--- src/rtl/ps2_key_decoder_if.sv ---
// Bundles the raw-byte side (ps2_if FIFO) and the decoded key-event side of the decoder.
// The decoder connects through the master modport and the surrounding logic through the slave modport.
interface ps2_key_decoder_if;
   logic       fifo_empty;
   logic [7:0] fifo_data;
   logic       fifo_rd;
   logic       evt_valid;
   logic       evt_ready;
   logic [7:0] evt_code;
   logic       evt_ext;
   logic       evt_brk;
   logic       evt_hit;
   logic [3:0] evt_idx;

   modport master (
      input  fifo_empty, fifo_data, evt_ready,
      output fifo_rd, evt_valid, evt_code, evt_ext, evt_brk, evt_hit, evt_idx
   );

   modport slave (
      output fifo_empty, fifo_data, evt_ready,
      input  fifo_rd, evt_valid, evt_code, evt_ext, evt_brk, evt_hit, evt_idx
   );
endinterface

--- src/rtl/ps2_key_decoder.sv ---
// PS/2 set-2 scan-code decoder: turns raw bytes into {code, ext, brk} events.
// It also tracks the held state of a configured set of keys.
module ps2_key_decoder #(
   parameter int                    NUM_KEYS        = 8,
   parameter logic [NUM_KEYS*9-1:0] KEY_CODES       = {9'h076, 9'h05A, 9'h174, 9'h16B,
                                                       9'h175, 9'h023, 9'h01B, 9'h01C},
   parameter int                    EVT_DEPTH       = 4,
   parameter bit                    SUPPRESS_REPEAT = 1'b1
) (
   input  logic                i_clk,
   input  logic                i_rst,
   input  logic                i_flush,
   ps2_key_decoder_if.master   bus,
   output logic [NUM_KEYS-1:0] o_key_held
);

   localparam int              PW      = (EVT_DEPTH > 1) ? $clog2(EVT_DEPTH) : 1;
   localparam int              CW      = PW + 1;
   localparam logic [CW-1:0]   DEPTH_C = CW'(EVT_DEPTH);

   typedef enum logic [1:0] {
      S_IDLE  = 2'd0,
      S_EXT   = 2'd1,
      S_BRK   = 2'd2,
      S_PAUSE = 2'd3
   } state_t;

   state_t              r_state;
   state_t              w_state_nxt;
   logic                r_rd;
   logic                r_byte_vld;
   logic [7:0]          r_byte;
   logic [2:0]          r_cnt;
   logic [2:0]          w_cnt_nxt;
   logic                r_brk_ext;
   logic                w_brk_ext_nxt;
   logic [NUM_KEYS-1:0] r_key_held;
   logic [NUM_KEYS-1:0] w_held_nxt;

   logic                w_emit;
   logic                w_track;
   logic [7:0]          w_ev_code;
   logic                w_ev_ext;
   logic                w_ev_brk;
   logic                w_hit;
   logic [3:0]          w_idx;
   logic                w_held_hit;
   logic                w_push;
   logic                w_pop;
   logic                w_rd_nxt;
   logic [14:0]         w_ev_word;
   logic [14:0]         w_head;

   logic [14:0]         r_mem [EVT_DEPTH];
   logic [PW-1:0]       r_wptr;
   logic [PW-1:0]       r_rptr;
   logic [CW-1:0]       r_count;
   logic [CW-1:0]       w_count_nxt;
   logic                r_evt_valid;

   // Acknowledge, self-test and error bytes that never carry a key action
   function automatic logic is_ctrl_byte(input logic [7:0] b);
      case (b)
         8'hFA, 8'hAA, 8'hEE, 8'hFE, 8'h00, 8'hFF: is_ctrl_byte = 1'b1;
         default:                                  is_ctrl_byte = 1'b0;
      endcase
   endfunction

   // Prefix-sequence FSM: one step per decoded byte, produces the candidate event
   always_comb begin
      w_state_nxt   = r_state;
      w_cnt_nxt     = r_cnt;
      w_brk_ext_nxt = r_brk_ext;
      w_emit        = 1'b0;
      w_track       = 1'b0;
      w_ev_code     = r_byte;
      w_ev_ext      = 1'b0;
      w_ev_brk      = 1'b0;
      if (r_byte_vld) begin
         case (r_state)
            S_IDLE: begin
               if (r_byte == 8'hE0) begin
                  w_state_nxt = S_EXT;
               end else if (r_byte == 8'hF0) begin
                  w_state_nxt   = S_BRK;
                  w_brk_ext_nxt = 1'b0;
               end else if (r_byte == 8'hE1) begin
                  w_state_nxt = S_PAUSE;
                  w_cnt_nxt   = 3'd7;
               end else if (is_ctrl_byte(r_byte)) begin
                  w_state_nxt = S_IDLE;
               end else begin
                  w_emit  = 1'b1;
                  w_track = 1'b1;
               end
            end
            S_EXT: begin
               if (r_byte == 8'hF0) begin
                  w_state_nxt   = S_BRK;
                  w_brk_ext_nxt = 1'b1;
               end else if ((r_byte == 8'h12) || (r_byte == 8'h59)) begin
                  w_state_nxt = S_IDLE;
               end else begin
                  w_state_nxt = S_IDLE;
                  w_emit      = 1'b1;
                  w_track     = 1'b1;
                  w_ev_ext    = 1'b1;
               end
            end
            S_BRK: begin
               w_state_nxt = S_IDLE;
               w_emit      = 1'b1;
               w_track     = 1'b1;
               w_ev_ext    = r_brk_ext;
               w_ev_brk    = 1'b1;
            end
            S_PAUSE: begin
               w_cnt_nxt = r_cnt - 3'd1;
               if (r_cnt == 3'd1) begin
                  w_state_nxt = S_IDLE;
                  w_emit      = 1'b1;
                  w_ev_code   = 8'hE1;
                  w_ev_ext    = 1'b1;
               end else begin
                  w_state_nxt = S_PAUSE;
               end
            end
            default: begin
               w_state_nxt = S_IDLE;
            end
         endcase
      end else begin
         w_state_nxt = r_state;
      end
   end

   // Lowest-index match of {ext, code} against the key table
   always_comb begin
      w_hit      = 1'b0;
      w_idx      = 4'd0;
      w_held_hit = 1'b0;
      for (int i = 0; i < NUM_KEYS; i++) begin
         if (!w_hit && (KEY_CODES[9*i +: 9] == {w_ev_ext, w_ev_code})) begin
            w_hit      = 1'b1;
            w_idx      = 4'(i);
            w_held_hit = r_key_held[i];
         end else begin
            w_hit = w_hit;
         end
      end
   end

   // Held-state update happens even when the event itself is suppressed
   always_comb begin
      w_held_nxt = r_key_held;
      for (int i = 0; i < NUM_KEYS; i++) begin
         if (w_emit && w_track && w_hit && (w_idx == 4'(i))) begin
            w_held_nxt[i] = ~w_ev_brk;
         end else begin
            w_held_nxt[i] = r_key_held[i];
         end
      end
   end

   // Event FIFO bookkeeping and next-read decision; the read slot is reserved in advance
   always_comb begin
      w_push      = w_emit & ~(SUPPRESS_REPEAT & w_track & ~w_ev_brk & w_hit & w_held_hit);
      w_pop       = r_evt_valid & bus.evt_ready;
      w_count_nxt = r_count + CW'(w_push) - CW'(w_pop);
      w_rd_nxt    = ~bus.fifo_empty & ~r_rd & (w_count_nxt < DEPTH_C);
      w_ev_word   = {w_idx, w_hit, w_ev_brk, w_ev_ext, w_ev_code};
   end

   // State, byte capture, held keys and FIFO pointers
   always_ff @(posedge i_clk or negedge i_rst) begin
      if (!i_rst) begin
         r_state     <= S_IDLE;
         r_rd        <= 1'b0;
         r_byte_vld  <= 1'b0;
         r_byte      <= 8'h00;
         r_cnt       <= 3'd0;
         r_brk_ext   <= 1'b0;
         r_key_held  <= '0;
         r_wptr      <= '0;
         r_rptr      <= '0;
         r_count     <= '0;
         r_evt_valid <= 1'b0;
      end else if (i_flush) begin
         r_state     <= S_IDLE;
         r_rd        <= 1'b0;
         r_byte_vld  <= 1'b0;
         r_byte      <= 8'h00;
         r_cnt       <= 3'd0;
         r_brk_ext   <= 1'b0;
         r_key_held  <= '0;
         r_wptr      <= '0;
         r_rptr      <= '0;
         r_count     <= '0;
         r_evt_valid <= 1'b0;
      end else begin
         r_state     <= w_state_nxt;
         r_rd        <= w_rd_nxt;
         r_byte_vld  <= r_rd;
         r_byte      <= r_rd ? bus.fifo_data : r_byte;
         r_cnt       <= w_cnt_nxt;
         r_brk_ext   <= w_brk_ext_nxt;
         r_key_held  <= w_held_nxt;
         r_wptr      <= w_push ? (r_wptr + PW'(1)) : r_wptr;
         r_rptr      <= w_pop ? (r_rptr + PW'(1)) : r_rptr;
         r_count     <= w_count_nxt;
         r_evt_valid <= (w_count_nxt != '0);
      end
   end

   // Event storage
   always_ff @(posedge i_clk) begin
      if (w_push && !i_flush) begin
         r_mem[r_wptr] <= w_ev_word;
      end
   end

   // Head is masked so that every event output reads 0 whenever the FIFO is empty
   always_comb begin
      w_head = r_evt_valid ? r_mem[r_rptr] : 15'd0;
   end

   assign bus.fifo_rd   = r_rd;
   assign bus.evt_valid = r_evt_valid;
   assign bus.evt_code  = w_head[7:0];
   assign bus.evt_ext   = w_head[8];
   assign bus.evt_brk   = w_head[9];
   assign bus.evt_hit   = w_head[10];
   assign bus.evt_idx   = w_head[14:11];
   assign o_key_held    = r_key_held;

endmodule
--- src/flat_wrapper.sv ---
// flat-port wrapper written by rule: the top's interface ports become plain ports
module ps2_key_decoder_flat 
#(
   parameter int                    NUM_KEYS        = 8,
   parameter logic [NUM_KEYS*9-1:0] KEY_CODES       = {9'h076, 9'h05A, 9'h174, 9'h16B,
                                                       9'h175, 9'h023, 9'h01B, 9'h01C},
   parameter int                    EVT_DEPTH       = 4,
   parameter bit                    SUPPRESS_REPEAT = 1'b1
)
  (i_clk, i_rst, i_flush, o_key_held, bus_fifo_empty, bus_fifo_data, bus_evt_ready, bus_fifo_rd, bus_evt_valid, bus_evt_code, bus_evt_ext, bus_evt_brk, bus_evt_hit, bus_evt_idx);
  ps2_key_decoder_if bus_i ();
  input  logic i_clk;
  input  logic i_rst;
  input  logic i_flush;
  output logic [NUM_KEYS-1:0] o_key_held;
  input wire logic [$bits(bus_i.fifo_empty)-1:0] bus_fifo_empty;
  input wire logic [$bits(bus_i.fifo_data)-1:0] bus_fifo_data;
  input wire logic [$bits(bus_i.evt_ready)-1:0] bus_evt_ready;
  output wire logic [$bits(bus_i.fifo_rd)-1:0] bus_fifo_rd;
  output wire logic [$bits(bus_i.evt_valid)-1:0] bus_evt_valid;
  output wire logic [$bits(bus_i.evt_code)-1:0] bus_evt_code;
  output wire logic [$bits(bus_i.evt_ext)-1:0] bus_evt_ext;
  output wire logic [$bits(bus_i.evt_brk)-1:0] bus_evt_brk;
  output wire logic [$bits(bus_i.evt_hit)-1:0] bus_evt_hit;
  output wire logic [$bits(bus_i.evt_idx)-1:0] bus_evt_idx;
  assign bus_i.fifo_empty = bus_fifo_empty;
  assign bus_i.fifo_data = bus_fifo_data;
  assign bus_i.evt_ready = bus_evt_ready;
  assign bus_fifo_rd = bus_i.fifo_rd;
  assign bus_evt_valid = bus_i.evt_valid;
  assign bus_evt_code = bus_i.evt_code;
  assign bus_evt_ext = bus_i.evt_ext;
  assign bus_evt_brk = bus_i.evt_brk;
  assign bus_evt_hit = bus_i.evt_hit;
  assign bus_evt_idx = bus_i.evt_idx;
  ps2_key_decoder #(.NUM_KEYS(NUM_KEYS), .KEY_CODES(KEY_CODES), .EVT_DEPTH(EVT_DEPTH), .SUPPRESS_REPEAT(SUPPRESS_REPEAT)) u_core (.i_clk(i_clk), .i_rst(i_rst), .i_flush(i_flush), .bus(bus_i), .o_key_held(o_key_held));
endmodule
--- config.mk ---
export PLATFORM = ihp-sg13g2
export DESIGN_NAME = ps2_key_decoder_flat
export DESIGN_NICKNAME = d
export VERILOG_FILES = /design/src/rtl/ps2_key_decoder_if.sv /design/src/rtl/ps2_key_decoder.sv /design/src/flat_wrapper.sv
export SDC_FILE = /design/constraint.sdc
export NUM_CORES = 1
export LEC_CHECK = 0
export BUFFER_PORTS_ARGS = -buffer_cell sg13g2_buf_2
export CAP_MARGIN = 15
export CORE_UTILIZATION = 55
export DETAILED_ROUTE_END_ITERATION = 10
export PLACE_DENSITY = 0.76
export SLEW_MARGIN = 15
export SYNTH_ARGS = -nofsm -noshare
export SYNTH_HDL_FRONTEND = slang
export SYNTH_SLANG_ARGS = --single-unit
--- constraint.sdc ---
create_clock -name i_clk -period 5.5 [get_ports i_clk]
set_clock_uncertainty 0.15 [all_clocks]
set_input_delay 1.375 -clock i_clk [delete_from_list [all_inputs] [get_ports i_clk]]
set_output_delay 1.375 -clock i_clk [all_outputs]
set_load 0.01 [all_outputs]
* Yosys cells after proc, flatten, opt, wreduce, memory -nomap -nowiden
Memories as Yosys holds them, arrays and structs flattened.
Cells that the tools add are included.
** Word-level totals
- Flip-flop bits (word level) :: 32
- Bits in latches :: 0
- RAM bits :: 56
- Bits in read-only memories :: 0
- Input bits :: 13
- Output and inout port bits :: 25
- Memories kept :: 1
** Operators by class
- Add/sub/neg operators :: 5
- Multiply operators :: 0
- Divide/modulo/power cells :: 0
- Magnitude comparators :: 1
- Equal/unequal tests :: 35
- Shift-type cells :: 0
- Mux-type cells :: 90
- Bitwise logic cells :: 11
- Reduce and logical (&&, ||, !) cells :: 49
** Memory list
- u_core.r_mem :: words 4, bits a word 14, read ports 1, clocked after memory_dff 0, write ports 1, line ps2_key_decoder.sv:54 : logic [14:0] r_mem [EVT_DEPTH];
** Operator list (count)
- 8-bit equality test (second input constant) :: 8
- 1-bit two-way mux :: 53
- 8-bit two-way mux :: 6
- 3-bit two-way mux :: 10
- 2-bit two-way mux :: 14
- 9-bit equality test (first input constant) :: 3
- 2-bit nonzero test :: 12
- 5-bit by 9-bit equality test with 1-bit output (first input constant) :: 2
- 7-bit by 9-bit equality test with 1-bit output (first input constant) :: 2
- 1-bit logical AND :: 18
- 15-bit two-way mux :: 1
- 3-bit equality test (second input constant) :: 4
- 5-bit AND reduction :: 2
- 6-bit by 9-bit equality test with 1-bit output (first input constant) :: 1
- 3-bit by 2-bit != test with 1-bit output (second input constant) :: 3
- 3-bit nonzero test :: 3
- 8-bit by 5-bit equality test with 1-bit output (second input constant) :: 1
- 8-bit by 7-bit equality test with 1-bit output (second input constant) :: 1
- 1-bit logical NOT :: 8
- 8-bit logical NOT :: 1
- 2-bit one-hot mux with 4 select lines :: 1
- 1-bit AND :: 7
- 3-bit by 1-bit equality test with 1-bit output (second input constant) :: 2
- 3-bit by 2-bit equality test with 1-bit output (second input constant) :: 2
- other kinds (19) :: 26

* Logic depth before layout (Yosys ltp)
Gate-level depths: netlist (run 1).
- Depth after elaboration :: 38
- Depth in mapped cells :: 14

* Worst setup path before layout (run 1)
OpenSTA, ideal clock, no wires.
- Kind :: register -> output
- Start point :: register u_core.r_rptr[0]
- End point :: output port bus_evt_code[0]
- Arrival time :: 1.143 ns
- Data required time :: 3.975 ns
- Slack :: 2.832 ns
- Cell stages (with the launch flop) :: 5
- Cells stage by stage :: dfrbpq_1 > buf_1 > buf_1 > mux4_1 > and2_1
** On the way
- Longest elaborated chain between the ends :: 2
** RTL lines
- start, declared :: line ps2_key_decoder.sv:56 : logic [PW-1:0] r_rptr;
- start signal, assigned :: line ps2_key_decoder.sv:209 : r_rptr <= w_pop ? (r_rptr + PW'(1)) : r_rptr;
- memory read 4 x 14 bit
- 15-bit two-way mux :: line ps2_key_decoder.sv:224 : w_head = r_evt_valid ? r_mem[r_rptr] : 15'd0;
- end, declared :: line flat_wrapper.sv:21 : output wire logic [$bits(bus_i.evt_code)-1:0] bus_evt_code;
Every way passes these cells.

* Worst setup path after layout (run 1)
- Start point :: register u_core.r_rptr[0]
- End point :: output port bus_evt_brk
** On the way
- Longest elaborated chain between the ends :: 2
** RTL lines
- memory read 4 x 14 bit
- 15-bit two-way mux :: line ps2_key_decoder.sv:224
- end, declared :: line flat_wrapper.sv:23 : output wire logic [$bits(bus_i.evt_brk)-1:0] bus_evt_brk;
Every way passes these cells.

==> metrics.txt, run 1 <==
status finished with violations; failing checks max-fanout violations; Die Y 163 um; CP Max Fanout 8; Root Buffer buf_4; fin nets 579; Startpoint Class flop; worst vdd ir 3.03 mV; Setup WS pre-CTS 2.50 ns; IO Pins 38; Final Instance Count excl. Fillers 572; cell mode on critical path buf_1; Crit Path Class flop to output pin; starting density of the core 56.9%; crit path cell chain buf_1, buf_1, mux4_1, and2_1, buf_2; synth top area cells dfrbpq_1 (48%), mux2_1 (14%), mux4_1 (5.9%), and2_1 (2.5%), nand2_1 (2.3%); Post-Syn Area 9070 sq um; commonest cells in the netlist dfrbpq_1 (88), mux2_1 (68), nand2_1 (29), nor2_1 (26), and2_1 (25); total of max-cap violations 0; worst reg2reg path endpoint u_core.r_mem[1][9]$_DFFE_PP_; CTS Buf Count 17; fin crit share 59.1%; Top FF cell, synth dfrbpq_1; crit path DAT 1.73 ns; max-fanout violation count 1; pin count of the biggest net entering global routing 17; Critical Path End Type output pin; Area after DPL 9430 sq um; clk slew on worst S/H paths 0.03 ns; Yosys cell types 42; WHS Endpoint u_core.r_mem[2][8]$_DFFE_PP_; first-pass GRT wire length 24,100 um; Hold Path Class flop to flop; CTS Hold Bufs 0; Metal2 WL 7920 um; max incr delay on CP 0.38 ns; proportion of layout cells with a drive suffix above 1 11.5%; Fill cells 794; Core Area 15,900 sq um; Metal4 wire length 536 um; hold path depth 1; CTS sink cnt 88; final instance area 9870 sq um; R2R Path Start u_core.r_byte[7]$_DFFE_PN0P_; initial antenna violation count 0; wire per inst 26.1 um; placed cells 547; post-synth top area share 47.5%; Slowest-stage cell, CP buf_1; DRT Wirelength 14,900 um; synthesis-stage register bit count 88; post-layout min period 3.25 ns; via-per-instance ratio 6.34; Fin. Hold Viols 0; total gr overflow 0; Reg2Reg Depth 10; count leader, synth dfrbpq_1; final worst setup slack 2.25 ns; Setup Buffers After CTS 0; Total Routing Usage GR 7.91%; critical path required time 3.97 ns; P_leak 0.432 uW; final-report max-slew violation count 0; RSZ-0062 raised after global routing no; Synth Instances 463; number of global-route vias before repair 3,680; CTS tree built; Synthesis Warnings 1; drt pass-1 iters 4; clock latency on the worst-skew pair 0.33 ns; TAP cells 0; # resized after CTS 0; Worst Tran Pin Value 0.539 ns; Worst Hold Launch u_core.r_mem[2][8]$_DFFE_PP_; FF-to-FF setup slack 2.40 ns; detailed placement HPWL 11,500 um; Yosys top cell by area dfrbpq_1; antenna cells 0; setup_tns 0 ns; die area 26,700 sq um; Final ANT Viol Nets 0; fmax 0.308 GHz; DR WL Metal3 6490 um; number of port buffers 36; power per cell area 154 nW/um^2; H-tree depth reported by CTS 4; drt drc 0; Max Root-Sink Buffers 2; routed vias 3,624; register area share after synthesis 47.5%; Synth Area per Inst 19.6 sq um; Slew HR 78.5%; area growth from synthesis to layout 8.82%; final setup fails 0; Rows 33; die width 163 um; gpl congestion 0.473; Initial DRC Count 302
-- cells in the final DEF (no fill, tap or decap), types with 5 or more instances in the layout --
cell	count
a22oi_1	6
nor3_1	14
a21oi_1	22
nand3_1	12
o21ai_1	14
nor2_1	26
nand2_1	29
buf_1	37
dfrbpq_1	88
nor2b_1	9
mux2_1	68
nand3b_1	5
nand2b_1	17
nand4_1	9
or2_1	6
a21o_1	5
and2_1	25
inv_1	16
tiehi	56
or4_1	5
mux4_1	14
buf_2	36
nor4_1	8
buf_8	16
-- per-stage QoR --
step | total power, uW | hold slack, ns | util, %
after CTS | 1520 | 0.170 | 62.0
after floorplan | 1100 | 0.147 | -
final | 1520 | 0.167 | 62.0
after global routing | 1570 | 0.184 | 62.0
after global placement | 1130 | 0.148 | 59.2
after detailed placement | 1140 | 0.161 | 59.2
-- area by class of cell --
type                    instances  area (sq um)  area share [%]
clock buffers                  17           392            3.97
clock inverters                 8          43.5           0.441
inverters                      11          65.3           0.662
multi-input cells             318          4050            41.0
flip-flops and latches         88          4310            43.7
tie cells                      57           414            4.19
repair buffers                 73           595            6.03
-- power breakdown --
group          total (uW)  internal [uW]  switching [uW]
Combinational         201            111            89.2
Sequential            928            907            20.8
Clock                 387            224             164
Total                1520           1240             274
-- worst max path at each step --
stage	start	to	slack [ns]	depth (start not counted)
floorplan	u_core.r_rptr[0]$_DFFE_PN0P_	bus_evt_code[0]	2.83	4
global placement	u_core.r_byte[7]$_DFFE_PN0P_	u_core.r_mem[2][9]$_DFFE_PP_	2.59	10
detailed placement	u_core.r_byte[7]$_DFFE_PN0P_	u_core.r_mem[1][9]$_DFFE_PP_	2.50	10
CTS	u_core.r_rptr[0]$_DFFE_PN0P_	bus_evt_brk	2.22	5
global route	u_core.r_rptr[0]$_DFFE_PN0P_	bus_evt_brk	2.13	5
finish	u_core.r_rptr[0]$_DFFE_PN0P_	bus_evt_brk	2.25	5
-- sequential cells by signal, summed over array words and instances (netlist names) --
register              flops
u_core.r_mem             56
u_core.o_key_held         8
u_core.r_byte             8
u_core.r_cnt              3
u_core.r_count            3
u_core.r_rptr             2
u_core.r_state            2
u_core.r_wptr             2
u_core.bus.evt_valid      1
u_core.bus.fifo_rd        1
u_core.r_brk_ext          1
u_core.r_byte_vld         1
-- worst max-delay path: cells and delay by family (launching register included) --
kind,cells,cell delay [ns]
flip-flops,1,0.27
multiplexers,1,0.33
AND/OR/NAND/NOR,1,0.08
buffers and inverters,3,0.71
-- metal layers --
layer   up-vias  global-route usage [%]  share of wire [%]
Metal4        0                  0.0515                3.6
Metal5        -                       0                  0
Metal3      101                    12.1                 43
Metal2     1658                    20.5                 53
Metal1     1865                       -                  -
-- cells by family after synthesis --
kind of cell              after synthesis  share of synthesized area, %
and+or+nand+nor                       177                          18.1
DFF                                    88                          47.5
muxes                                  83                          19.7
buffers and inverters                  55                          7.66
AOI/OAI and AO/OA                      54                          6.14
xor gates and xnor gates                4                         0.640
other                                   2                         0.160
No activity file was read; power rests on OpenSTA's default activity.
==> run 2: changes to the inputs <==
- clock period: 5.5 -> 3.09 ns (I/O delays scaled with it)
==> metrics.txt, run 2 (synthesis results as in run 1) <==
status finished with violations; failing checks max-fanout violations; worst reg2reg path endpoint u_core.r_mem[3][1]$_DFFE_PP_; initial antenna violation count 0 (unchanged); critical path required time 3.16 ns (-0.81 ns); fin crit share 80.3%; worst vdd ir 1.85 mV (-39%); Largest register FFs 56 (unchanged); number of global-route vias before repair 3,854 (+4.7%); DRT Wirelength 15,100 um (+1.2%); Metal2 WL 7770 um (-1.9%); Core Area 15,900 sq um (unchanged); Hold WS 0.168 ns (+0.00137 ns); routed vias 3,655 (+0.86%); antenna cells 0 (unchanged); number of port buffers 36 (unchanged); final-report max-slew violation count 0 (unchanged); IO Pins 38 (unchanged); H-tree depth reported by CTS 4 (unchanged); Levels on crit path 9 (+4); buffers and inverters on the worst path 1 (-2); CTS tree built; wire per inst 26.3 um (+0.64%); Setup WS pre-CTS 0.641 ns (-1.86 ns); final setup fails 0 (unchanged); Critical Path End Type flop; Fin. Hold Viols 0 (unchanged); crit path DAT 2.55 ns (+0.82 ns); cell mode on critical path nand4_1; DR WL Metal3 6740 um (+3.8%); R2R Path Start u_core.r_byte[6]$_DFFE_PN0P_; leading cell type in the layout, fill and taps excluded dfrbpq_1; CP delay by family, top simple AND/OR/NAND/NOR gates; Worst Hold Launch u_core.r_mem[0][4]$_DFFE_PP_; post-layout min period 2.48 ns; Root Buffer buf_4; setup_tns 0 ns (unchanged); max incr delay on CP 0.32 ns (-0.06 ns); CP Max Fanout 8 (unchanged); Startpoint Class flop; CTS sink cnt 88 (unchanged); Worst Tran Pin Value 0.401 ns (-0.138 ns); utilization after layout 62.1% (+0.14 points); max-fanout violation count 1 (unchanged); power per cell area 273 nW/um^2 (+77%); fmax 0.403 GHz; CTS Buf Count 17 (unchanged); total gr overflow 0 (unchanged); Slew HR 84.0% (+5.5 points); drt pass-1 iters 4 (unchanged); hold path depth 1 (unchanged); gpl congestion 0.507 (+7.2%); proportion of layout cells with a drive suffix above 1 11.5% (-0.060 points); Die Y 163 um (unchanged); CTS Hold Bufs 0 (unchanged); Setup Buffers After CTS 0 (unchanged); detailed placement HPWL 11,700 um (+1.6%); total of max-cap violations 0 (unchanged); drt drc 0 (unchanged); WHS Endpoint u_core.r_mem[0][4]$_DFFE_PP_; Metal4 wire length 610 um (+14%); Reg with most FFs u_core.r_mem; FF-to-FF setup slack 0.61 ns (-1.79 ns); fin nets 582 (+0.52%); pin count of the biggest net entering global routing 17 (unchanged); Rows 33 (unchanged); first-pass GRT wire length 24,600 um (+2.2%); final worst setup slack 0.609 ns (-1.64 ns); P_leak 0.433 uW (about the same); Slowest-stage cell, CP a221oi_1; Reg2Reg Depth 9 (-1); Max Root-Sink Buffers 2 (unchanged); starting density of the core 56.9% (unchanged); Crit Path Class flop to flop; most frequent cells in the layout dfrbpq_1 (88), mux2_1 (68), tiehi (56); via-per-instance ratio 6.36 (+0.33%); Final ANT Viol Nets 0 (unchanged); Initial DRC Count 245 (-19%); crit path cell chain nor4_2, nand4_1, and4_2, a21oi_2, nand3_1, a221oi_1, nand4_1, buf_1, mux2_1; area growth from synthesis to layout 9.06%; Hold Path Class flop to flop; Total Routing Usage GR 8.09% (+0.18 points); TAP cells 0 (unchanged); clock latency on the worst-skew pair 0.34 ns (about the same); # resized after CTS 0 (unchanged); Fill cells 795 (+0.13%); die width 163 um (unchanged); clk slew on worst S/H paths 0.03 ns (about the same); die area 26,700 sq um (unchanged); RSZ-0062 raised after global routing no
-- run 2: metal layers --
metal   vias up  part of all wire [%]  GRT usage, %
Metal5        -                     0             0
Metal2     1669                    51          20.2
Metal4        0                   4.0        0.0172
Metal3      107                    45          12.9
Metal1     1879                     -             -
-- run 2: final cells by class --
type	count	area (sq um)	share of cell area [%]
Tie cell	57	414	4.18
Clock inverter	8	43.5	0.440
Clock buffer	17	392	3.96
Inverter	11	65.3	0.660
Multi-Input combinational cell	318	4050	40.9
Timing Repair Buffer	76	617	6.24
Sequential cell	88	4310	43.6
-- run 2: stage by stage --
| stage | total power (uW) | cells | instance area, sq um |
|---|---|---|---|
| after global placement | 2020 | 550 | 9450 |
| after floorplan | 1960 | 518 | 9470 |
| after detailed placement | 2030 | 550 | 9450 |
| after global routing | 2800 | 575 | 9890 |
| after CTS | 2710 | 575 | 9890 |
| final | 2700 | 575 | 9890 |
-- run 2: worst max path at each step --
stage	startpoint	end
2_1_floorplan	u_core.r_rptr[0]$_DFFE_PN0P_	bus_evt_code[0]
4_1_cts	u_core.r_rptr[0]$_DFFE_PN0P_	bus_evt_code[4]
6_report	u_core.r_byte[6]$_DFFE_PN0P_	u_core.r_mem[3][1]$_DFFE_PP_
5_1_grt	u_core.r_byte[6]$_DFFE_PN0P_	u_core.r_mem[3][2]$_DFFE_PP_
3_3_place_gp	u_core.r_byte[6]$_DFFE_PN0P_	u_core.r_mem[3][1]$_DFFE_PP_
3_5_place_dp	u_core.r_byte[6]$_DFFE_PN0P_	u_core.r_mem[3][11]$_DFFE_PP_
-- run 2: worst register-to-register path, stage by stage (launching register included) --
cell	delay (ns)
dfrbpq_1	0.25
nor4_2	0.20
nand4_1	0.22
and4_2	0.19
a21oi_2	0.17
nand3_1	0.19
a221oi_1	0.32
nand4_1	0.27
buf_1	0.24
mux2_1	0.18
-- run 2: report_power, final --
group	total (uW)	internal, uW	switching (uW)
Sequential	1650	1610	35.4
Clock	686	398	288
Combinational	360	199	162
==> run 3: changes to the inputs <==
- clock period: 3.09 -> 2.3 ns (I/O delays scaled with it)
==> metrics.txt, run 3 (synthesis results as in run 1) <==
Startpoint Class flop; Fin. Hold Viols 0 (unchanged); buffers and inverters on the worst path 3 (+2); area growth from synthesis to layout 10.8%; Hold Path Class flop to flop; CTS Hold Bufs 0 (unchanged); IO Pins 38 (unchanged); final setup fails 0 (unchanged); RSZ-0062 raised after global routing yes; Final ANT Viol Nets 0 (unchanged); H-tree depth reported by CTS 4 (unchanged); Core Area 15,900 sq um (unchanged); Rows 33 (unchanged); first-pass GRT wire length 24,800 um (+0.85%); Fill cells 771 (-3.0%); drt drc 0 (unchanged); routed vias 3,677 (+0.60%); power per cell area 363 nW/um^2 (+33%); utilization after layout 63.1% (+1.0 points); CTS Buf Count 17 (unchanged); status finished with violations; antenna cells 0 (unchanged); Root Buffer buf_4; Worst Tran Pin Value 0.446 ns (+0.0451 ns); max-fanout violation count 1 (unchanged); detailed placement HPWL 11,800 um (+0.98%); starting density of the core 56.9% (unchanged); Largest register FFs 56 (unchanged); number of port buffers 36 (unchanged); Crit Path Class flop to flop; critical path required time 2.37 ns (-0.79 ns); fin nets 595 (+2.2%); max incr delay on CP 0.27 ns (-0.05 ns); initial antenna violation count 0 (unchanged); clk slew on worst S/H paths 0.04 ns (about the same); die area 26,700 sq um (unchanged); cell mode on critical path buf_2; Reg with most FFs u_core.r_mem; P_leak 0.426 uW (-1.4%); crit path DAT 2.26 ns (-0.29 ns); total of max-cap violations 0 (unchanged); CTS tree built; most frequent cells in the layout dfrbpq_1 (88), mux2_1 (68), tiehi (56); Slowest-stage cell, CP dfrbpq_1; clock latency on the worst-skew pair 0.34 ns (about the same); total gr overflow 0 (unchanged); Total Routing Usage GR 8.16% (+0.060 points); CTS sink cnt 88 (unchanged); Slew HR 82.2% (-1.8 points); number of global-route vias before repair 3,804 (-1.3%); CP delay by family, top simple AND/OR/NAND/NOR gates; fmax 0.455 GHz (+13%); leading cell type in the layout, fill and taps excluded dfrbpq_1; Max Root-Sink Buffers 2 (unchanged); overall power 3650 uW (+35%); DRT Wirelength 15,300 um (+1.4%); post-layout min period 2.20 ns (-0.286 ns); failing checks max-fanout violations; CP Max Fanout 7 (-1); proportion of layout cells with a drive suffix above 1 14.5% (+3.0 points); drt pass-1 iters 4 (unchanged); Die Y 163 um (unchanged); via-per-instance ratio 6.25 (-1.6%); wire per inst 26.1 um (-0.87%); crit path cell chain buf_2, nand2b_1, or4_1, nor3_1, a22oi_1, a22oi_1, a221oi_1, buf_2, buf_2, mux2_2, mux2_1; final-report max-slew violation count 0 (unchanged); fin crit share 95.5% (+15 points); worst vdd ir 5.15 mV (+180%); setup_tns 0 ns (unchanged); gpl congestion 0.491 (-3.2%); Critical Path End Type flop; pin count of the biggest net entering global routing 17 (unchanged); die width 163 um (unchanged); TAP cells 0 (unchanged); Initial DRC Count 266 (+8.6%)
run 3: cell type report:
cell class | count | area [sq um] | share of cell area, %
multi-input combinational | 318 | 4080 | 40.5
clock inverter | 8 | 43.5 | 0.433
sequential | 88 | 4310 | 42.9
timing repair buffer | 89 | 749 | 7.46
tie | 57 | 414 | 4.12
inverter | 11 | 65.3 | 0.650
clock buffer | 17 | 392 | 3.90
run 3: worst paths after layout:
check                                        startpoint                          endpoint  slack (ns)  cells after the start
max                        u_core.r_byte[2]$_DFFE_PN0P_       u_core.r_count[2]$_DFF_PN0_        0.10                     11
min                        u_core.r_mem[1][8]$_DFFE_PP_      u_core.r_mem[1][8]$_DFFE_PP_        0.17                      1
max reg2reg                u_core.r_byte[2]$_DFFE_PN0P_       u_core.r_count[2]$_DFF_PN0_        0.10                     11
min reg2reg                u_core.r_mem[1][8]$_DFFE_PP_      u_core.r_mem[1][8]$_DFFE_PP_        0.17                      1
max in group asynchronous                         i_rst  u_core.o_key_held[1]$_DFFE_PN0P_        1.22                      3
min in group asynchronous                         i_rst       u_core.r_byte_vld$_DFF_PN0_        0.33                      1
run 3: where the power goes:
group	internal [uW]	switching, uW	total [uW]
sequential	2170	61.8	2230
combinational	271	206	477
clock	535	401	937
run 3: per-layer routing:
| layer | share of wire (%) | wire [um] | global-route usage (%) | vias to the layer above |
|---|---|---|---|---|
| Metal1 | - | - | - | 1907 |
| Metal2 | 53 | 8110 | 20.7 | 1687 |
| Metal3 | 44 | 6760 | 12.7 | 83 |
| Metal4 | 3.0 | 455 | 0.137 | 0 |
| Metal5 | 0 | 0 | 0 | - |
run 3: what timing repair did:
action | 4_1_cts | 5_1_grt
setup buffers | 1 | 3
setup endpoints to repair | 28 | 58
pin swaps | 1 | 3
gates resized for setup | 1 | 12
run 3: per-stage QoR:
step | worst slack [ns] | instances | hold slack, ns | instance area, sq um
floorplan | 0.271 | 518 | 0.147 | 9470
global placement | 0.0204 | 559 | 0.158 | 9540
detailed placement | -0.0540 | 559 | 0.161 | 9540
CTS | 0.0272 | 585 | 0.171 | 9990
global route | -0.000567 | 588 | 0.182 | 10100
finish | 0.104 | 588 | 0.169 | 10100
